Note: the PDK is modified. The flow below ran on ASAP7 with modified .lib files, in which the cells' delays, pin capacitances and power were randomly rescaled. The results are therefore not those of the original ASAP7. The other PDK files (.lef, .gds, wire RC) are unchanged.

`src/rtl/jio_ctrl.sv`:
```
`timescale 1ns/1ps
// IO controller for the JCSCPU: decodes CU IO strobes, owns the TTY/LED registers,
// exposes switches and a key-event FIFO on the shared CPU IO port.
module jio_ctrl #(
  parameter int unsigned FIFO_DEPTH = 4,
  parameter int unsigned NUM_BTN    = 4
) (
  input  logic               CLK,
  input  logic               reset,
  input  logic               io_s,
  input  logic               io_e,
  input  logic               io_da,
  input  logic               io_io,
  input  logic [7:0]         bus_in,
  output logic [7:0]         bus_out,
  input  logic [15:0]        sw,
  input  logic [NUM_BTN-1:0] btn_evt,
  output logic [7:0]         tty_out,
  output logic [7:0]         led_out,
  output logic [7:0]         dev_addr,
  output logic [3:0]         key_count
);

  localparam int unsigned PW = $clog2(FIFO_DEPTH);
  localparam int unsigned CW = 4;

  logic          wr, wr_q, wr_blk, wr_pulse;
  logic          rd, rd_q, rd_fall;
  logic [PW-1:0] wp, rp;
  logic [CW-1:0] count;
  logic          overflow, fifo_full, fifo_empty;
  logic [7:0]    mem [FIFO_DEPTH];
  logic [7:0]    push_code;
  logic          push_req, do_push, do_pop, ovf_set, ovf_clr;

  // wr_blk suppresses a strobe that was already high when reset released
  assign wr       = io_s & io_io;
  assign wr_pulse = wr & ~wr_q & ~wr_blk;
  assign rd       = io_e & ~io_da & ~io_io & ~wr;
  assign rd_fall  = rd_q & ~rd;

  assign fifo_full  = (count == CW'(FIFO_DEPTH));
  assign fifo_empty = (count == '0);
  assign key_count  = count;

  // Lowest set event bit wins
  always_comb begin
    push_code = '0;
    for (int i = int'(NUM_BTN) - 1; i >= 0; i--)
      if (btn_evt[i]) push_code = 8'(i + 1);
  end

  assign push_req = |btn_evt;
  assign do_pop   = rd_fall & (dev_addr == 8'd4) & ~fifo_empty;
  assign do_push  = push_req & (~fifo_full | do_pop);
  assign ovf_set  = push_req & fifo_full & ~do_pop;
  assign ovf_clr  = rd_fall & (dev_addr == 8'd5);

  always_comb begin
    bus_out = '0;
    if (rd) begin
      case (dev_addr)
        8'd0:    bus_out = tty_out;
        8'd1:    bus_out = led_out;
        8'd2:    bus_out = sw[7:0];
        8'd3:    bus_out = sw[15:8];
        8'd4:    bus_out = fifo_empty ? 8'h00 : mem[rp];
        8'd5:    bus_out = {overflow, fifo_full, fifo_empty, 1'b0, count};
        default: bus_out = '0;
      endcase
    end
  end

  always_ff @(posedge CLK) begin
    if (reset) begin
      wr_q     <= 1'b0;
      wr_blk   <= wr;
      rd_q     <= 1'b0;
      dev_addr <= '0;
      tty_out  <= '0;
      led_out  <= '0;
      wp       <= '0;
      rp       <= '0;
      count    <= '0;
      overflow <= 1'b0;
    end else begin
      wr_q <= wr;
      rd_q <= rd;
      if (!wr) wr_blk <= 1'b0;
      if (wr_pulse && io_da) dev_addr <= bus_in;
      if (wr_pulse && !io_da) begin
        case (dev_addr)
          8'd0:    tty_out <= bus_in;
          8'd1:    led_out <= bus_in;
          default: ;
        endcase
      end
      if (do_push) wp <= wp + PW'(1);
      if (do_pop)  rp <= rp + PW'(1);
      if (do_push && !do_pop)      count <= count + CW'(1);
      else if (!do_push && do_pop) count <= count - CW'(1);
      if (ovf_set)      overflow <= 1'b1;
      else if (ovf_clr) overflow <= 1'b0;
    end
  end

  // Storage needs no reset: entries are only read while counted valid
  always_ff @(posedge CLK) begin
    if (do_push) mem[wp] <= push_code;
  end

endmodule

```
`config.mk`:
```
export PLATFORM = asap7
export DESIGN_NAME = jio_ctrl
export DESIGN_NICKNAME = d
export VERILOG_FILES = /design/src/rtl/jio_ctrl.sv
export SDC_FILE = /design/constraint.sdc
export NUM_CORES = 1
export LEC_CHECK = 0
export ABC_AREA = 0
export BUFFER_PORTS_ARGS = -buffer_cell BUFx2_ASAP7_75t_R
export CAP_MARGIN = 20
export CORE_ASPECT_RATIO = 2
export CORE_UTILIZATION = 55
export CORNER = TC
export CTS_CLUSTER_SIZE = 14
export DETAILED_ROUTE_END_ITERATION = 8
export PLACE_DENSITY = 0.81
export SLEW_MARGIN = 20
export SYNTH_ARGS = -nofsm -noshare
export SYNTH_HDL_FRONTEND = slang
export SYNTH_SLANG_ARGS = --single-unit
export TC_NLDM_LIB_FILES = /design/modified/asap7sc7p5t_AO_RVT_TT_nldm_211120.lib /design/modified/asap7sc7p5t_INVBUF_RVT_TT_nldm_220122.lib /design/modified/asap7sc7p5t_OA_RVT_TT_nldm_211120.lib /design/modified/asap7sc7p5t_SIMPLE_RVT_TT_nldm_211120.lib /design/modified/asap7sc7p5t_SEQ_RVT_TT_nldm_220123.lib
```
`constraint.sdc`:
```
# times in ps, capacitances in fF
create_clock -name CLK -period 440 [get_ports CLK]
set_input_delay 44 -clock CLK [delete_from_list [all_inputs] [get_ports CLK]]
set_output_delay 44 -clock CLK [all_outputs]
set_load 3 [all_outputs]
```
`asap7_excerpts/config.mk`:
```
# Excerpt of asap7/config.mk
# A value set with ?= is a default, which the design's own settings replace.
export DONT_USE_CELLS          = *x1p*_ASAP7* *xp*_ASAP7*
export DONT_USE_CELLS          += SDF* ICG*
export MIN_ROUTING_LAYER       ?= M2
export MIN_CLK_ROUTING_LAYER   ?= M4
export MAX_ROUTING_LAYER       ?= M7
```
`asap7_excerpts/tech.lef`:
```
# Excerpt of asap7/lef/asap7_tech_1x_201209.lef
LAYER M1
  TYPE ROUTING ;
  DIRECTION VERTICAL ;
  PITCH 0.036 ;
  WIDTH 0.018 ;
END M1
LAYER M2
  TYPE ROUTING ;
  DIRECTION HORIZONTAL ;
  WIDTH 0.018 ;
  PITCH 0.045 0.036 ;
END M2
LAYER M3
  TYPE ROUTING ;
  DIRECTION VERTICAL ;
  PITCH 0.036 ;
  WIDTH 0.018 ;
END M3
LAYER M4
  TYPE ROUTING ;
  DIRECTION HORIZONTAL ;
  PITCH 0.048 ;
  WIDTH 0.024 ;
END M4
LAYER M5
  TYPE ROUTING ;
  DIRECTION VERTICAL ;
  PITCH 0.048 ;
  WIDTH 0.024 ;
END M5
LAYER M6
  TYPE ROUTING ;
  DIRECTION HORIZONTAL ;
  PITCH 0.064 ;
  WIDTH 0.032 ;
END M6
LAYER M7
  TYPE ROUTING ;
  DIRECTION VERTICAL ;
  PITCH 0.064 ;
  WIDTH 0.032 ;
  TYPE ROUTING ;
  DIRECTION VERTICAL ;
END M7
# Excerpt of asap7/lef/asap7sc7p5t_28_R_1x_220121a.lef
SITE asap7sc7p5t
  CLASS CORE ;
  SIZE 0.054 BY 0.270 ;
END asap7sc7p5t
```
`asap7_excerpts/setRC.tcl`:
```
# Excerpt of asap7/setRC.tcl
# kohm/um and fF/um, for estimates until the routed wires are extracted.
set_layer_rc -layer M2 -resistance 4.62311E-02 -capacitance 1.84542E-01
set_layer_rc -layer M3 -resistance 3.63251E-02 -capacitance 1.53955E-01
set_layer_rc -layer M4 -resistance 2.03083E-02 -capacitance 1.89434E-01
set_layer_rc -layer M5 -resistance 1.93005E-02 -capacitance 1.71593E-01
set_layer_rc -layer M6 -resistance 1.18619E-02 -capacitance 1.76146E-01
set_layer_rc -layer M7 -resistance 1.25311E-02 -capacitance 1.47030E-01
set_wire_rc -signal -resistance 3.23151E-02 -capacitance 1.73323E-01
set_wire_rc -clock -resistance 5.13971E-02 -capacitance 1.44549E-01
```
`asap7_excerpts/modified/cells.lib`:
```
/* Modified .lib (not the original ASAP7 values) */
/* Excerpt of the modified library that the flow read. It holds, for a selection of cell families,
   the type with the most total area after synthesis of run 1. Some cells of the worst setup path
   after synthesis of run 1 are included. Some of that path's arcs have their delay table, with only
   the index points near the path's slews and loads. Of an arc's conditions, only those that set its
   delay on the path are kept. The other tables are samples, cut to their first index points. Units
   and nominal conditions, the same in each file, are given once. Everything else is left out. */
/* /design/modified/asap7sc7p5t_AO_RVT_TT_nldm_211120.lib (modified) */
library (asap7sc7p5t_AO_RVT_TT_nldm_211120) {
  delay_model : table_lookup;
  capacitive_load_unit (1,ff);
  leakage_power_unit : "1pW";
  time_unit : "1ps";
  voltage_unit : "1V";
  nom_voltage : 0.7;
  lu_table_template (delay_template_7x7_x1) {
    variable_1 : input_net_transition;
    variable_2 : total_output_net_capacitance;
  }
  cell (AO21x1_ASAP7_75t_R) {
    area : 0.08748;
    leakage_power () {
      value : 105.56;
    }
    pin (Y) {
      direction : output;
      function : "(A1 * A2) + (B)";
      timing () {
        related_pin : "A1";
        timing_sense : positive_unate;
        timing_type : combinational;
        cell_rise (delay_template_7x7_x1) {
          index_1 ("5, 10, 20");
          index_2 ("0.72, 1.44");
          values ( \
            "17.6699, 21.1381", \
            "18.844, 22.3105", \
            "21.0007, 24.4709" \
          );
        }
      }
    }
    pin (A1) {
      direction : input;
      capacitance : 0.45038;
    }
    pin (A2) {
      direction : input;
      capacitance : 0.461716;
    }
    pin (B) {
      direction : input;
      capacitance : 0.462297;
    }
  }
}
/* /design/modified/asap7sc7p5t_INVBUF_RVT_TT_nldm_220122.lib (modified) */
library (asap7sc7p5t_INVBUF_RVT_TT_nldm_211120) {
  lu_table_template (delay_template_7x7_x1) {
    variable_1 : input_net_transition;
    variable_2 : total_output_net_capacitance;
  }
  cell (BUFx2_ASAP7_75t_R) {
    area : 0.0729;
    leakage_power () {
      value : 160.983;
    }
    pin (Y) {
      direction : output;
      function : "A";
      timing () {
        related_pin : "A";
        timing_sense : positive_unate;
        timing_type : combinational;
        cell_rise (delay_template_7x7_x1) {
          index_1 ("5, 10, 20");
          index_2 ("1.44, 2.88");
          values ( \
            "16.2821, 19.47", \
            "17.9913, 21.1121", \
            "21.0973, 24.2392" \
          );
        }
      }
    }
    pin (A) {
      direction : input;
      capacitance : 0.65182;
    }
  }
  cell (INVx1_ASAP7_75t_R) {
    area : 0.04374;
    leakage_power () {
      value : 61.3906;
    }
    pin (Y) {
      direction : output;
      function : "!A";
      timing () {
        related_pin : "A";
        timing_sense : negative_unate;
        timing_type : combinational;
        cell_rise (delay_template_7x7_x1) {
          index_1 ("5, 10");
          index_2 ("0.72, 1.44");
          values ( \
            "7.25251, 10.3333", \
            "9.13433, 12.1967" \
          );
        }
      }
    }
    pin (A) {
      direction : input;
      capacitance : 0.588932;
    }
  }
}
/* /design/modified/asap7sc7p5t_OA_RVT_TT_nldm_211120.lib (modified) */
library (asap7sc7p5t_OA_RVT_TT_nldm_211120) {
  lu_table_template (delay_template_7x7_x1) {
    variable_1 : input_net_transition;
    variable_2 : total_output_net_capacitance;
  }
  power_lut_template (power_template_7x7_x1) {
    variable_1 : input_transition_time;
    variable_2 : total_output_net_capacitance;
  }
  cell (OA211x2_ASAP7_75t_R) {
    area : 0.11664;
    leakage_power () {
      value : 118.834;
    }
    pin (Y) {
      direction : output;
      function : "(A1 * B * C) + (A2 * B * C)";
      timing () {
        related_pin : "A1";
        timing_sense : positive_unate;
        timing_type : combinational;
        cell_rise (delay_template_7x7_x1) {
          index_1 ("10, 20");
          index_2 ("1.44, 2.88, 5.76");
          values ( \
            "26.0722, 30.0154, 36.5831", \
            "28.9836, 32.9127, 39.4609" \
          );
        }
      }
      internal_power () {
        related_pin : "C";
        when : "(!A1 * A2 * B)";
        rise_power (power_template_7x7_x1) {
          index_1 ("5, 10");
          index_2 ("1.44, 2.88");
          values ( \
            "0.100348, 0.103644", \
            "0.099297, 0.102667" \
          );
        }
      }
    }
    pin (A1) {
      direction : input;
      capacitance : 0.522258;
    }
    pin (A2) {
      direction : input;
      capacitance : 0.553092;
    }
    pin (B) {
      direction : input;
      capacitance : 0.421379;
    }
    pin (C) {
      direction : input;
      capacitance : 0.432766;
    }
  }
  cell (OA31x2_ASAP7_75t_R) {
    area : 0.2187;
    pin (Y) {
      direction : output;
      function : "(A1 * B1) + (A2 * B1) + (A3 * B1)";
      timing () {
        related_pin : "A2";
        timing_sense : positive_unate;
        timing_type : combinational;
        cell_rise (delay_template_7x7_x1) {
          index_1 ("10, 20");
          index_2 ("2.88, 5.76");
          values ( \
            "29.7834, 36.1117", \
            "32.6947, 39.0261" \
          );
        }
      }
    }
    pin (A1) {
      direction : input;
      capacitance : 0.943479;
    }
    pin (A2) {
      direction : input;
      capacitance : 0.948359;
    }
    pin (A3) {
      direction : input;
      capacitance : 1.13809;
    }
    pin (B1) {
      direction : input;
      capacitance : 0.536926;
    }
  }
}
/* /design/modified/asap7sc7p5t_SIMPLE_RVT_TT_nldm_211120.lib (modified) */
library (asap7sc7p5t_SIMPLE_RVT_TT_nldm_211120) {
  lu_table_template (delay_template_7x7_x1) {
    variable_1 : input_net_transition;
    variable_2 : total_output_net_capacitance;
  }
  power_lut_template (power_template_7x7_x1) {
    variable_1 : input_transition_time;
    variable_2 : total_output_net_capacitance;
  }
  cell (AND3x1_ASAP7_75t_R) {
    area : 0.08748;
    leakage_power () {
      value : 102.775;
    }
    pin (Y) {
      direction : output;
      function : "(A * B * C)";
      internal_power () {
        related_pin : "C";
        rise_power (power_template_7x7_x1) {
          index_1 ("5, 10, 20");
          index_2 ("0.72, 1.44, 2.88");
          values ( \
            "0.0865348, 0.0903096, 0.0943668", \
            "0.0836892, 0.087291, 0.0913725", \
            "0.079494, 0.0827619, 0.0847894" \
          );
        }
      }
    }
    pin (A) {
      direction : input;
      capacitance : 0.583857;
    }
    pin (B) {
      direction : input;
      capacitance : 0.547485;
    }
    pin (C) {
      direction : input;
      capacitance : 0.546767;
    }
  }
  cell (AND4x1_ASAP7_75t_R) {
    area : 0.10206;
    pin (Y) {
      direction : output;
      function : "(A * B * C * D)";
      timing () {
        related_pin : "B";
        timing_sense : positive_unate;
        timing_type : combinational;
        cell_rise (delay_template_7x7_x1) {
          index_1 ("40, 80, 160");
          index_2 ("1.44, 2.88");
          values ( \
            "49.3882, 57.8921", \
            "57.4539, 66.4148", \
            "68.9686, 77.9773" \
          );
        }
      }
    }
    pin (A) {
      direction : input;
      capacitance : 0.588674;
    }
    pin (B) {
      direction : input;
      capacitance : 0.546996;
    }
    pin (C) {
      direction : input;
      capacitance : 0.543811;
    }
    pin (D) {
      direction : input;
      capacitance : 0.562101;
    }
  }
  cell (FAx1_ASAP7_75t_R) {
    area : 0.20412;
    leakage_power () {
      value : 275.846;
    }
    pin (CON) {
      direction : output;
      function : "(!A * !B) + (!A * !CI) + (!B * !CI)";
      timing () {
        related_pin : "CI";
        timing_sense : negative_unate;
        timing_type : combinational;
        when : "(A * !B)";
        cell_fall (delay_template_7x7_x1) {
          index_1 ("20, 40");
          index_2 ("0.72, 1.44, 2.88");
          values ( \
            "13.7863, 16.9353, 23.1338", \
            "17.8424, 21.6656, 27.8596" \
          );
        }
      }
    }
    pin (SN) {
      direction : output;
      function : "(A * B * !CI) + (A * !B * CI) + (!A * B * CI) + (!A * !B * !CI)";
      timing () {
        related_pin : "CON";
        timing_sense : negative_unate;
        timing_type : combinational_rise;
        when : "(!A * !B * CI)";
        cell_rise (delay_template_7x7_x1) {
          index_1 ("20, 40");
          index_2 ("0.72, 1.44");
          values ( \
            "12.0419, 15.2458", \
            "15.8552, 19.93" \
          );
        }
      }
    }
    pin (A) {
      direction : input;
      capacitance : 1.66253;
    }
    pin (B) {
      direction : input;
      capacitance : 1.81701;
    }
    pin (CI) {
      direction : input;
      capacitance : 1.35996;
    }
  }
  cell (NAND2x1_ASAP7_75t_R) {
    area : 0.08748;
    leakage_power () {
      value : 68.4266;
    }
    pin (Y) {
      direction : output;
      function : "(!A) + (!B)";
      timing () {
        related_pin : "A";
        timing_sense : negative_unate;
        timing_type : combinational;
        cell_rise (delay_template_7x7_x1) {
          index_1 ("5, 10, 20");
          index_2 ("0.72, 1.44, 2.88");
          values ( \
            "8.50922, 10.9399, 15.6807", \
            "9.91585, 12.4263, 17.1513", \
            "12.9156, 15.3787, 20.1622" \
          );
        }
      }
    }
    pin (A) {
      direction : input;
      capacitance : 1.15851;
    }
    pin (B) {
      direction : input;
      capacitance : 1.15869;
    }
  }
  cell (NOR2x1_ASAP7_75t_R) {
    area : 0.08748;
    leakage_power () {
      value : 105.861;
    }
    pin (Y) {
      direction : output;
      function : "(!A * !B)";
      timing () {
        related_pin : "A";
        timing_sense : negative_unate;
        timing_type : combinational;
        cell_rise (delay_template_7x7_x1) {
          index_1 ("5, 10");
          index_2 ("0.72, 1.44, 2.88");
          values ( \
            "8.35653, 10.8827, 15.8593", \
            "9.71036, 12.2565, 17.2589" \
          );
        }
      }
    }
    pin (A) {
      direction : input;
      capacitance : 1.23167;
    }
    pin (B) {
      direction : input;
      capacitance : 1.25113;
    }
  }
  cell (OR2x2_ASAP7_75t_R) {
    area : 0.08748;
    leakage_power () {
      value : 145.68;
    }
    pin (Y) {
      direction : output;
      function : "(A) + (B)";
    }
    pin (A) {
      direction : input;
      capacitance : 0.486448;
    }
    pin (B) {
      direction : input;
      capacitance : 0.499933;
    }
  }
  cell (OR3x1_ASAP7_75t_R) {
    area : 0.08748;
    pin (Y) {
      direction : output;
      function : "(A) + (B) + (C)";
      timing () {
        related_pin : "A";
        timing_sense : positive_unate;
        timing_type : combinational;
        cell_rise (delay_template_7x7_x1) {
          index_1 ("10, 20");
          index_2 ("0.72, 1.44");
          values ( \
            "15.1302, 18.2152", \
            "18.034, 21.1265" \
          );
        }
      }
    }
    pin (A) {
      direction : input;
      capacitance : 0.567849;
    }
    pin (B) {
      direction : input;
      capacitance : 0.53094;
    }
    pin (C) {
      direction : input;
      capacitance : 0.531214;
    }
  }
  cell (XOR2x2_ASAP7_75t_R) {
    area : 0.16038;
    leakage_power () {
      value : 208.187;
    }
    pin (Y) {
      direction : output;
      function : "(A * !B) + (!A * B)";
      timing () {
        related_pin : "A";
        timing_sense : positive_unate;
        timing_type : combinational;
        when : "!B";
        cell_rise (delay_template_7x7_x1) {
          index_1 ("5, 10, 20");
          index_2 ("1.44, 2.88, 5.76");
          values ( \
            "22.8453, 26.7198, 33.36", \
            "24.0417, 27.9135, 34.5536", \
            "26.26, 30.1138, 36.7307" \
          );
        }
      }
    }
    pin (A) {
      direction : input;
      capacitance : 0.930045;
    }
    pin (B) {
      direction : input;
      capacitance : 0.981751;
    }
  }
}
/* /design/modified/asap7sc7p5t_SEQ_RVT_TT_nldm_220123.lib (modified) */
library (asap7sc7p5t_SEQ_RVT_TT_nldm_220123) {
  lu_table_template (delay_template_7x7) {
    variable_1 : input_net_transition;
    variable_2 : total_output_net_capacitance;
  }
  power_lut_template (passive_power_template_7x1) {
    variable_1 : input_transition_time;
  }
  cell (DFFHQNx1_ASAP7_75t_R) {
    area : 0.2916;
    leakage_power () {
      value : 176.897;
    }
    pin (QN) {
      direction : output;
      function : "IQN";
      timing () {
        related_pin : "CLK";
        timing_sense : non_unate;
        timing_type : rising_edge;
        cell_rise (delay_template_7x7) {
          index_1 ("5, 10, 20");
          index_2 ("2.88, 5.76, 11.52");
          values ( \
            "57.9041, 70.8124, 93.7381", \
            "59.585, 72.4916, 95.4173", \
            "62.746, 75.6537, 98.5792" \
          );
        }
      }
    }
    pin (CLK) {
      direction : input;
      capacitance : 0.545946;
      internal_power () {
        when : "(!D * !QN)";
        fall_power (passive_power_template_7x1) {
          index_1 ("5, 10, 20");
          values ( \
            "0.499238, 0.496252, 0.49112" \
          );
        }
      }
    }
    pin (D) {
      direction : input;
      capacitance : 0.642645;
    }
    ff (IQN,IQNN) {
      clocked_on : "CLK";
      next_state : "!D";
    }
  }
}
```
# results with the modified .lib
### The excerpt's cells in the synthesized netlist of run 1

Instances and area
* DFFHQNx1: count 50, total area 14.580 µm²
* OA211x2: count 41, total area 4.782 µm²
* AND3x1: count 28, total area 2.449 µm²
* NAND2x1: count 28, total area 2.449 µm²
* AO21x1: count 27, total area 2.362 µm²
* INVx1: count 47, total area 2.056 µm²
* BUFx2: count 12, total area 0.875 µm²
* OA31x2: count 4, total area 0.875 µm²
* AND4x1: count 8, total area 0.816 µm²
* OR2x2: count 7, total area 0.612 µm²
* NOR2x1: count 6, total area 0.525 µm²
* OR3x1: count 5, total area 0.437 µm²
* FAx1: count 1, total area 0.204 µm²
* XOR2x2: count 1, total area 0.160 µm²
* other types (20): count 70, total area 8.398 µm²
* all cells: count 335, total area 41.582 µm²

### Slew, load and delay along the worst setup path after synthesis of run 1

OpenSTA, ideal clock, no wires.

* kind: reg-to-reg
* clock arrival at the launching flip-flop: 0.0 ps

Arc by arc
* DFFHQNx1: pins CLK->QN, edges rise->rise, slew at the input 0.0 ps, load 6.89 fF, arc delay 73.6 ps
* AND4x1: pins B->Y, edges rise->rise, slew at the input 68.0 ps, load 2.18 fF, arc delay 59.6 ps
* OR2x2: pins A->Y, edges rise->rise, slew at the input 34.9 ps, load 3.42 fF, arc delay 33.2 ps
* OA31x2: pins A2->Y, edges rise->rise, slew at the input 20.0 ps, load 4.07 fF, arc delay 35.3 ps
* FAx1: pins CI->CON, edges rise->fall, slew at the input 23.6 ps, load 2.25 fF, arc delay 21.3 ps
* FAx1: pins CON->SN, edges fall->rise, slew at the input 35.2 ps, load 1.05 fF, arc delay 16.7 ps
* AND4x1: pins A->Y, edges rise->rise, slew at the input 37.1 ps, load 0.52 fF, arc delay 41.4 ps
* OA211x2: pins A1->Y, edges rise->rise, slew at the input 16.6 ps, load 0.57 fF, arc delay 25.6 ps
* OR3x1: pins A->Y, edges rise->rise, slew at the input 10.6 ps, load 0.64 fF, arc delay 15.0 ps

* arrival time: 321.8 ps
* required time: 421.4 ps
* path slack: 99.6 ps

# results with the modified .lib
==> summary by stage, run 1 <==
Synthesis
Averaged over all synthesized cells, the footprint is 0.124 µm². The post-synthesis sequential element count is 50. The total standard cell area after synthesis is 41.6 µm². The commonest cells after synthesis are 50 x DFFHQNx1_ASAP7_75t_R, 47 x INVx1_ASAP7_75t_R, 41 x OA211x2_ASAP7_75t_R. By area the synthesized netlist is led by DFFHQNx1_ASAP7_75t_R 35%, OA211x2_ASAP7_75t_R 12%, AND3x1_ASAP7_75t_R 5.9%. The async set-or-reset flop fraction in the synthesized netlist is 0%. When the netlist entered floorplanning its net count stood at 370. By instance count, the leading cell after synthesis is DFFHQNx1_ASAP7_75t_R. For this run, the leading register cell type out of synthesis is DFFHQNx1_ASAP7_75t_R. The share of synthesized area occupied by flip-flops and latches is 35.1%.

The library cell with the largest summed area after synthesis is DFFHQNx1_ASAP7_75t_R. The total number of yosys warnings is 1. In this run the biggest area consumer among cell types represents 35.1% of the synthesized area. The count of different cell masters after synthesis is 34. Synthesis produced a netlist whose cell count is 335.

Global route
Across every metal layer, demand over resource in global routing totals 10.2%. The number of global-route vias before repair is 3251. Entering global routing, the biggest net connects 25 pins.

For this run the aggregate overflow at the end of global routing stands at 0. The first global-routing pass estimated 1.51 mm of wire.

Route
The detailed router put a total of 285 µm of wire on M2. In the routed layout, each cell is associated on average with a via count of 6.92. The amount of wire on M4 after detailed routing is 90 µm. The routed wire length is 956 µm.

The count of TritonRoute iterations in the first routing pass is 4. The routed design uses 530 µm of M3 wire. After detailed routing, the number of remaining DRC violations is 0. In this run the remaining antenna-violating nets after routing total 0.

The count of vias placed by the detailed router is 3389. Dividing the detail-routed wire length by the instance count gives 1.95 µm. After the first detailed-routing iteration, the DRC count stood at 30.

Timing
At the pin with the least slew margin, the transition time is 121 ps. The final number of max-transition violations is 0. In this run the tightest slew margin relative to its limit is 62.2%. The fmax is 2.45 GHz. The number of hold violations in the final report was 0. The final worst clock skew is 4.19 ps. Setup violations remaining at the end of the flow were counted as 0. The final critical path takes up 92.9% of the cycle. Setup repair after global routing left no endpoint under its margin. The setup TNS is 0 ps. Subtracting the final worst setup slack from the clock period gives 409 ps.

Floorplanning
The number of placement rows is 45. The die is 8.15 µm wide. Pin placement for this block handled 70 I/O pins. The effective utilization at floorplan is 56.1%. The die covers 116 µm².

In this run the vertical extent of the chip is 14.3 µm. The core area is 74.1 µm².

Worst setup path
The slowest stage of the critical path is the DFFHQNx1_ASAP7_75t_R cell. Data on the critical path is required at its endpoint by 396 ps. The path depth of the worst reg2reg path is 7. The signal on the critical path passes through AND4x1 -> NOR2x1 -> OA211x2 -> AO221x1 -> OA21x2 -> BUFx2. Of all nets on the critical path, the largest fanout is 8. STA classifies the critical path endpoint as an output pin. For this run, the slowest stage of the critical path takes 84 ps. The arrival time at the worst endpoint is 365 ps. The total buffers and inverters traversed by the critical path is 1. In this run the register-to-register setup slack is 82 ps.

The worst setup path is launched from a flop. The critical path is of the flop to output pin type. The launch point of the worst reg-to-reg path is key_count[0]$_SDFFE_PP0P_. The end of the worst register-to-register path is key_count[1]$_SDFFE_PP0P_. The kind of cell adding the most delay to the critical path is compound AO/OA/AOI/OAI gates.

Layout
The final instance area is 49.1 µm². The number of diodes is 0. The share of layout cells above drive strength 1 is 42.0%. The final layout contains 434 nets.

The growth of design area from synthesis to finish is 18.0%.

Hold path
The type of the most critical hold path is input port to flop. The worst hold path passes through 2 cells. In this run the most critical hold path is launched from io_s. The sink of the worst hold path is wr_q$_SDFF_PP0_.

Clock network
The clock passes through at most 2 buffers. The CTS tree is built. In this run the post-CTS setup repair buffer count came out at 0. The hold buffer count at cts is 0. The number of buffers added by the clock tree synthesis step is 5. At the later pin of the worst-skew pair, clock insertion delay measures 58 ps. The clock-pin slew reported for the worst setup and hold paths after clock tree synthesis is 30 ps.

The maximum level of the CTS H-tree is 2. The cell at the root of the clock tree is BUFx4_ASAP7_75t_R. Clock tree synthesis found a total of 50 sinks. The number of cells upsized or downsized after cts is 0.

Power
The power consumption is 353 µW. The power density over the cells is 7180 mW/mm². The leakage power summed over all cells is 40.9 nW.

The worst-case IR drop observed on VDD is 2.33 mV.

Placed design
The final weighted congestion of routability-driven global placement is 0.599. The total placed instance area is 48.3 µm². The count of port buffers added during placement is 69. The half-perimeter wire length after detailed placement is 773 µm.

Status
The run finished with clean final reports.

Run
The count of maximum capacitance violations is 0.
-- metrics by stage --
stage | cells | hold WS [ps] | setup WS [ps] | utilization (%)
finish | 490 | 5.93 | 31.1 | 66.2
CTS | 490 | 4.86 | 30.6 | 66.2
floorplan | 335 | 39.5 | 99.6 | -
global route | 490 | 3.76 | 21.3 | 66.2
detailed placement | 482 | 51.5 | 79.7 | 65.1
global placement | 482 | 51.4 | 89.6 | 65.1
-- final cells by class --
cell class                 instances  area (µm²)
fill                             449        25.1
multi-input combinational        222        23.6
sequential                        50        14.6
timing repair buffer              73        5.38
tap                               90        2.62
inverter                          47        2.06
clock buffer                       5       0.510
clock inverter                     3       0.292
-- cell families (layout without fill, tap and decap cells) --
family                     after synthesis  in the layout  share of synthesized area (%)
buffers and inverters                   63            128                           8.10
DFF                                     50             50                           35.1
xor gates and xnor gates                 1              1                          0.386
AOI/OAI and AO/OA                      114            114                           31.7
adders and majority gates                1              1                          0.491
and+or+nand+nor                        106            106                           24.3
-- registers in the layout, indices dropped and copies added (netlist names), named ones only --
name	flops
tty_out	8
led_out	8
rd_q	1
mem	12
dev_addr	8
wr_blk	1
key_count	4
wr_q	1
rp	2
overflow	1
wp	2
-- per-layer routing --
| metal | part of all wire, % | GRT usage (%) |
|---|---|---|
| M2 | 30 | 17.6 |
| M3 | 55 | 23.9 |
| M4 | 9.4 | 3.06 |
| M5 | 5.2 | 4.56 |
| M6 | 0 | 0 |
| M7 | 0 | 0 |
-- cell usage in the layout, fill, tap and decap left out, types with 2 or more instances in the layout --
master | Yosys | layout
OR3x1_ASAP7_75t_R | 5 | 5
AO32x1_ASAP7_75t_R | 3 | 3
AND4x1_ASAP7_75t_R | 8 | 8
OR4x1_ASAP7_75t_R | 4 | 4
OA31x2_ASAP7_75t_R | 4 | 4
AND3x1_ASAP7_75t_R | 28 | 28
OAI21x1_ASAP7_75t_R | 2 | 2
OA211x2_ASAP7_75t_R | 41 | 41
AND2x2_ASAP7_75t_R | 14 | 14
BUFx4_ASAP7_75t_R | 0 | 5
BUFx2_ASAP7_75t_R | 12 | 69
OR2x2_ASAP7_75t_R | 7 | 7
BUFx3_ASAP7_75t_R | 2 | 4
OA21x2_ASAP7_75t_R | 14 | 14
INVx1_ASAP7_75t_R | 47 | 47
AOI21x1_ASAP7_75t_R | 14 | 14
NAND2x1_ASAP7_75t_R | 28 | 28
AO22x1_ASAP7_75t_R | 2 | 2
AND5x1_ASAP7_75t_R | 2 | 2
NOR2x1_ASAP7_75t_R | 6 | 6
AO21x1_ASAP7_75t_R | 27 | 27
AO221x1_ASAP7_75t_R | 3 | 3
DFFHQNx1_ASAP7_75t_R | 50 | 50
-- where the power goes --
group / internal, mW / switching, mW
registers: 0.151 / 0.0214
logic: 0.0438 / 0.0672
clock network: 0.0167 / 0.0520
total: 0.212 / 0.141
-- worst max path at each step --
stage | startpoint | endpoint | slack (ps) | cells after the start
finish | key_count[0]$_SDFFE_PP0P_ | bus_out[2] | 31 | 6
global route | key_count[0]$_SDFFE_PP0P_ | bus_out[2] | 21 | 6
CTS | key_count[0]$_SDFFE_PP0P_ | bus_out[2] | 31 | 6
detailed placement | key_count[0]$_SDFFE_PP0P_ | key_count[1]$_SDFFE_PP0P_ | 80 | 7
global placement | key_count[0]$_SDFFE_PP0P_ | key_count[1]$_SDFFE_PP0P_ | 90 | 7
floorplan | key_count[0]$_SDFFE_PP0P_ | key_count[1]$_SDFFE_PP0P_ | 100 | 7
No activity file was read; power rests on OpenSTA's default activity.
==> run 2: changes to the inputs <==
--- a/constraint.sdc
+++ b/constraint.sdc
@@ -4,2 +4,2 @@
 set_output_delay 44 -clock CLK [all_outputs]
-set_load 3 [all_outputs]
+set_load 0.5 [all_outputs]
# results with the modified .lib
==> summary by stage, run 2 (synthesis gave the netlist of run 1 again) <==
Route
The vias per cell came to 6.87 (-0.74%). The violation count after the first detailed-routing iteration was 30 (unchanged). The residual DRC count is 0 (unchanged). The per-cell routed wire length is 1.94 µm (-0.63%).

The count of TritonRoute iterations in the first routing pass came to 4 (unchanged). The count of vias placed by the detailed router is 3364 (-0.74%). The routed wire length is 950 µm (-0.63%). The number of nets with antenna violations after routing is 0 (unchanged).

Worst setup path
The type of origin of the critical path is a flop. The worst-path maximum fanout is 8 (unchanged). The largest stage delay on the critical path came to 86 ps (about the same). The critical path goes through AND4x1 -> NOR2x1 -> OA211x2 -> AO221x1 -> OA21x2 -> BUFx2. The first element of the critical path is key_count[0]$_SDFFE_PP0P_. The slowest stage of the critical path belongs to the cell DFFHQNx1_ASAP7_75t_R. The arrival time at the worst endpoint is 365 ps (about the same).

The total buffers and inverters traversed by the critical path came to 1 (unchanged). The worst path required time came to 396 ps (about the same). The nature of the critical path endpoint is an output pin. The startpoint identified for the worst register-to-register timing path is key_count[0]$_SDFFE_PP0P_.

Broken down by cell family, the worst path's largest delay share belongs to compound AO/OA/AOI/OAI gates. By startpoint and endpoint, the worst setup path is classified as flop to output pin.

Clock network
The number of buffers added by the clock tree synthesis step is 5 (unchanged). The CTS tree is built. The hold buffer count at cts is 0 (unchanged). The post-CTS setup buffer count is 0 (unchanged). The clock-pin slew reported for the worst setup and hold paths after clock tree synthesis was 32 ps (+2 ps). The maximum level of the CTS H-tree is 2 (unchanged). The number of cells upsized or downsized after cts came to 0 (unchanged). The total clock sinks came to 50 (unchanged). The clock latency of the later-clocked register in the worst-skew pair is 59 ps (about the same).

The maximum buffer depth of the clock tree was 2 (unchanged). The cell at the root of the clock tree is BUFx4_ASAP7_75t_R.

Timing
The number of endpoints failing setup at the final stage is 0 (unchanged). The worst-case headroom to the max-slew limit is 62.9% (+0.74 points). The final worst clock skew is 4.70 ps (+0.507 ps). The fmax was 2.45 GHz (about the same). The setup TNS is 0 ps (unchanged).

The final critical-path share of the clock period is 92.9% (about the same). The final critical delay including setup and external delays is 409 ps (+0.0813 ps). Setup repair after global routing left no endpoint under its margin. The number of hold violations in the final report was 0 (unchanged). The worst-margin pin slew was 119 ps (-2.38 ps).

The final number of max-transition violations is 0 (unchanged).

Layout
The number of nets in the final layout came to 434 (unchanged). The number of diodes was 0 (unchanged). The register with the most flip-flops is mem.

The non-filler instance count after layout is 490 (unchanged). The share of layout cells above drive strength 1 is 42.0% (unchanged). From synthesis to final layout, the design area changed by 18.5%. Leaving out fill and tap cells, the most frequent cell in the layout is BUFx2_ASAP7_75t_R. In the layout the commonest cells are 69 x BUFx2_ASAP7_75t_R, 50 x DFFHQNx1_ASAP7_75t_R, 47 x INVx1_ASAP7_75t_R.

The count of fill cells added during filler insertion is 414 (-7.8%). The number of flip-flops in the largest register is 12 (unchanged).

Power
The power density over the cells was 7130 mW/mm² (-0.79%). The worst ir drop on vdd was 2.49 mV (+6.7%). The leakage power summed over all cells is 41.0 nW (+0.24%).

Global route
The number of global-route vias before repair was 3302 (+1.6%). The total congestion overflow after global routing is 0 (unchanged). The total global routing track utilization is 10.3% (+0.055 points).

The global-route wire length before repair is 1.54 mm (+1.6%). The maximum number of pins on one net before global-route repair is 32 (+28%).

Floorplanning
The number of placement rows was 45 (unchanged). The effective utilization at floorplan came to 56.1% (unchanged). The core area was 74.1 µm² (unchanged). The count of pins on the block boundary is 70 (unchanged).

The horizontal extent of the die was 8.15 µm (unchanged). The total die area is 116 µm² (unchanged). The floorplan die height is 14.3 µm (unchanged).

Hold path
In this run the most critical hold path is launched from io_s. The tightest min-delay check is of the input port to flop type.

Placed design
The count of port buffers added during placement is 69 (unchanged). The half-perimeter wire length after detailed placement is 763 µm (-1.2%). The number of placed instances with taps included came to 482 (unchanged).

The final weighted congestion of routability-driven global placement is 0.592 (-1.3%).

Run
The count of maximum capacitance violations came to 0 (unchanged).

Status
The run finished with clean final reports.
## run 2: metal layers
metal	wire, µm	global-route usage, %	vias up
M6	0	0	0
M7	0	0	-
M3	528	23.8	198
M5	50	4.42	0
M2	289	17.8	1815
M4	81	3.41	38
M1	-	-	1313
## run 2: path summary, 6_finish.rpt
path	endpoint	slack, ps	cells after the start
worst max-delay path	bus_out[2]	31	6
worst min-delay path	wr_q$_SDFF_PP0_	4	2
worst max register to register	key_count[1]$_SDFFE_PP0P_	82	7
worst min register to register	mem[2][2]$_DFFE_PP_	51	1
## run 2: final cells by class
class	count	area [µm²]	area share, %
multi-input combinational	222	23.6	47.9
inverter	47	2.06	4.17
timing repair buffer	73	5.38	10.9
clock buffer	5	0.510	1.04
clock inverter	3	0.510	1.04
sequential	50	14.6	29.6
tap	90	2.62	5.32
## run 2: power breakdown
| part | total (mW) | leakage, nW | switching, mW | internal (mW) |
|---|---|---|---|---|
| clock | 0.0726 | 1.23 | 0.0549 | 0.0177 |
| combinational | 0.106 | 31.2 | 0.0626 | 0.0437 |
| sequential | 0.172 | 8.58 | 0.0211 | 0.151 |
## run 2: stage by stage
step	cell area, µm²	utilization (%)	power (mW)	hold WS [ps]	setup WS, ps
6_report	49.3	66.5	0.351	4.32	31.0
5_1_grt	49.3	66.5	0.364	1.77	21.6
4_1_cts	49.3	66.5	0.352	4.58	31.4
3_5_place_dp	48.3	65.1	0.284	52.0	82.3
3_3_place_gp	48.3	65.1	0.281	51.4	90.6
2_1_floorplan	41.6	-	0.262	39.5	99.7
==> run 3: changes to the inputs <==
--- a/config.mk
+++ b/config.mk
@@ -16,2 +16,3 @@
 export PLACE_DENSITY = 0.81
+export SETUP_SLACK_MARGIN = 40.0
 export SLEW_MARGIN = 20
==> constraint.sdc (replaced) <==
# times in ps, capacitances in fF
create_clock -name CLK -period 440 [get_ports CLK]
set_input_delay 22 -clock CLK [delete_from_list [all_inputs] [get_ports CLK]]
set_output_delay 22 -clock CLK [all_outputs]
set_load 0.5 [all_outputs]
# results with the modified .lib
==> summary by stage, run 3 (synthesis gave the netlist of run 1 again) <==
Clock network
The maximum buffer depth of the clock tree was 2 (unchanged). The tree is rooted in a BUFx4_ASAP7_75t_R. The clock latency of the later-clocked register in the worst-skew pair came to 59 ps (about the same). The number of buffers added by the clock tree synthesis step came to 5 (unchanged). The clock-pin slew reported for the worst setup and hold paths after clock tree synthesis is 31 ps (about the same). TritonCTS built the clock tree.

The total clock sinks is 50 (unchanged). The maximum level of the CTS H-tree is 2 (unchanged).

Floorplanning
The core area is 74.1 µm² (unchanged). The number of placement rows is 45 (unchanged). The total die area was 116 µm² (unchanged). The floorplan die height is 14.3 µm (unchanged). The effective utilization at floorplan is 56.1% (unchanged). The count of pins on the block boundary is 70 (unchanged). The horizontal extent of the die is 8.15 µm (unchanged).

Worst setup path
The library cell contributing the largest single delay on the critical path is DFFHQNx1_ASAP7_75t_R. The worst-path maximum fanout was 8 (unchanged). Traced cell by cell, the critical path runs through AND4x1 -> NOR2x1 -> OA211x2 -> AO221x1 -> OA21x2 -> BUFx2. The largest stage delay on the critical path came to 86 ps (about the same). The worst setup path is captured at an output pin. The kind of critical path is flop to output pin.

The first element of the critical path is key_count[0]$_SDFFE_PP0P_. The type of origin of the critical path is a flop. The worst path required time was 418 ps (+22 ps). The arrival time at the worst endpoint is 366 ps (+2 ps). The startpoint identified for the worst register-to-register timing path is key_count[0]$_SDFFE_PP0P_.

Run
The count of maximum capacitance violations came to 0 (unchanged).

Layout
mem holds more flip-flops than any other register. Leaving out fill and tap cells, the most frequent cells in the layout are 84 x BUFx2_ASAP7_75t_R, 50 x DFFHQNx1_ASAP7_75t_R, 47 x INVx1_ASAP7_75t_R. The count of fill cells added during filler insertion is 401 (-3.1%). The growth of design area from synthesis to finish is 20.7%. The number of diodes is 0 (unchanged). The commonest non-fill, non-tap cell in the layout is BUFx2_ASAP7_75t_R. The share of layout cells above drive strength 1 came to 44.1% (+2.1 points).

The storage element area came to 14.6 µm² (unchanged). The area of combinational cells with multiple inputs came to 23.6 µm² (unchanged). The number of nets in the final layout is 449 (+3.5%). The number of flip-flops in the largest register was 12 (unchanged).

The final core utilization is 67.7% (+1.2 points).

Route
The violation count after the first detailed-routing iteration is 35 (+17%). The residual DRC count came to 0 (unchanged). The count of vias placed by the detailed router is 3414 (+1.5%).

The routed wire length came to 970 µm (+2.1%). The per-cell routed wire length came to 1.92 µm (-0.93%). The number of nets with antenna violations after routing is 0 (unchanged).

The vias per cell was 6.76 (-1.5%). The count of TritonRoute iterations in the first routing pass is 4 (unchanged).

Global route
The maximum number of pins on one net before global-route repair is 32 (unchanged). The total congestion overflow after global routing is 0 (unchanged). The global-route wire length before repair was 1.52 mm (-0.78%). The number of global-route vias before repair is 3331 (+0.88%). The total global routing track utilization is 10.3% (-0.014 points).

Timing
The final worst clock skew is 4.08 ps (-0.619 ps). The number of hold violations in the final report is 0 (unchanged). The worst-case headroom to the max-slew limit came to 63.4% (+0.51 points). The worst-margin pin slew is 117 ps (-1.64 ps). The final number of max-transition violations is 0 (unchanged).

Setup repair after global routing left no endpoint under its margin. The fmax was 2.57 GHz (+5.3%). The final critical delay including setup and external delays came to 388 ps (-20.5 ps).

The setup TNS is 0 ps (unchanged). The number of endpoints failing setup at the final stage was 0 (unchanged). The final worst hold slack came to 2.58 ps (-1.74 ps). The final critical-path share of the clock period is 88.3% (-4.7 points).

Power
The worst ir drop on vdd is 2.31 mV (-7.2%). The leakage power summed over all cells is 42.2 nW (+2.8%). The power density over the cells is 7000 mW/mm² (-1.8%).

Hold path
The worst hold path belongs to the class input port to flop. In this run the most critical hold path is launched from io_e.

Placed design
The final weighted congestion of routability-driven global placement is 0.599 (+1.2%). The count of port buffers added during placement is 69 (unchanged). The half-perimeter wire length after detailed placement is 764 µm (+0.13%).

Status
The run finished with clean final reports.
## run 3: cell types whose count changed in the layout (fill, tap and decap cells not counted), sizes merged
cell,previous run,this run
CKINVDC,1,0
BUF,78,93
INV,49,50
## run 3: worst max-delay path: cells and delay by family, from the launching register on
family | cells | cell delay (ps)
AO/OA/AOI/OAI | 3 | 108
AND/OR/NAND/NOR | 2 | 96
flip-flops | 1 | 86
buffers and inverters | 1 | 17
## run 3: final timing paths
check / to / slack [ps] / cells after the start
setup reg to reg: key_count[1]$_SDFFE_PP0P_ / 79 / 7
setup / recovery: bus_out[0] / 52 / 6
hold / removal: rd_q$_SDFF_PP0_ / 3 / 3
hold reg to reg: mem[3][2]$_DFFE_PP_ / 51 / 1
## run 3: layout make-up
class,instances,share of cell area [%]
Multi-Input combinational cell,222,47.1
Sequential cell,50,29.1
Timing Repair Buffer,88,12.9
Tap cell,90,5.23
Inverter,47,4.10
Clock buffer,5,1.02
Clock inverter,3,0.581
## run 3: what timing repair did
item / 4_1_cts / 5_1_grt
hold buffers: 15 / 0
setup buffers: 0 / 0
gates resized for setup: 0 / 0
endpoints found under the hold margin: 29 / 0
## run 3: per-layer routing
layer | GRT usage (%) | vias to the layer above | wire length (µm)
M7 | 0 | - | 0
M1 | - | 1343 | -
M5 | 4.32 | 0 | 47
M3 | 24.1 | 203 | 541
M2 | 17.6 | 1826 | 297
M4 | 3.23 | 42 | 83
M6 | 0 | 0 | 0
## run 3: through the flow
stage	std cells	total power, mW	area (µm²)	setup WS, ps
floorplan	335	0.262	41.6	99.7
global placement	482	0.281	48.3	86.9
detailed placement	482	0.284	48.3	79.1
CTS	505	0.351	50.2	52.0
global route	505	0.361	50.2	41.3
finish	505	0.351	50.2	51.5
## run 3: where the power goes
| part | switching, mW | internal, mW | leakage [nW] | total, mW |
|---|---|---|---|---|
| Clock | 0.0530 | 0.0169 | 1.13 | 0.0700 |
| Combinational | 0.0639 | 0.0448 | 32.5 | 0.109 |
| Sequential | 0.0209 | 0.151 | 8.58 | 0.172 |
| Total | 0.138 | 0.213 | 42.2 | 0.351 |
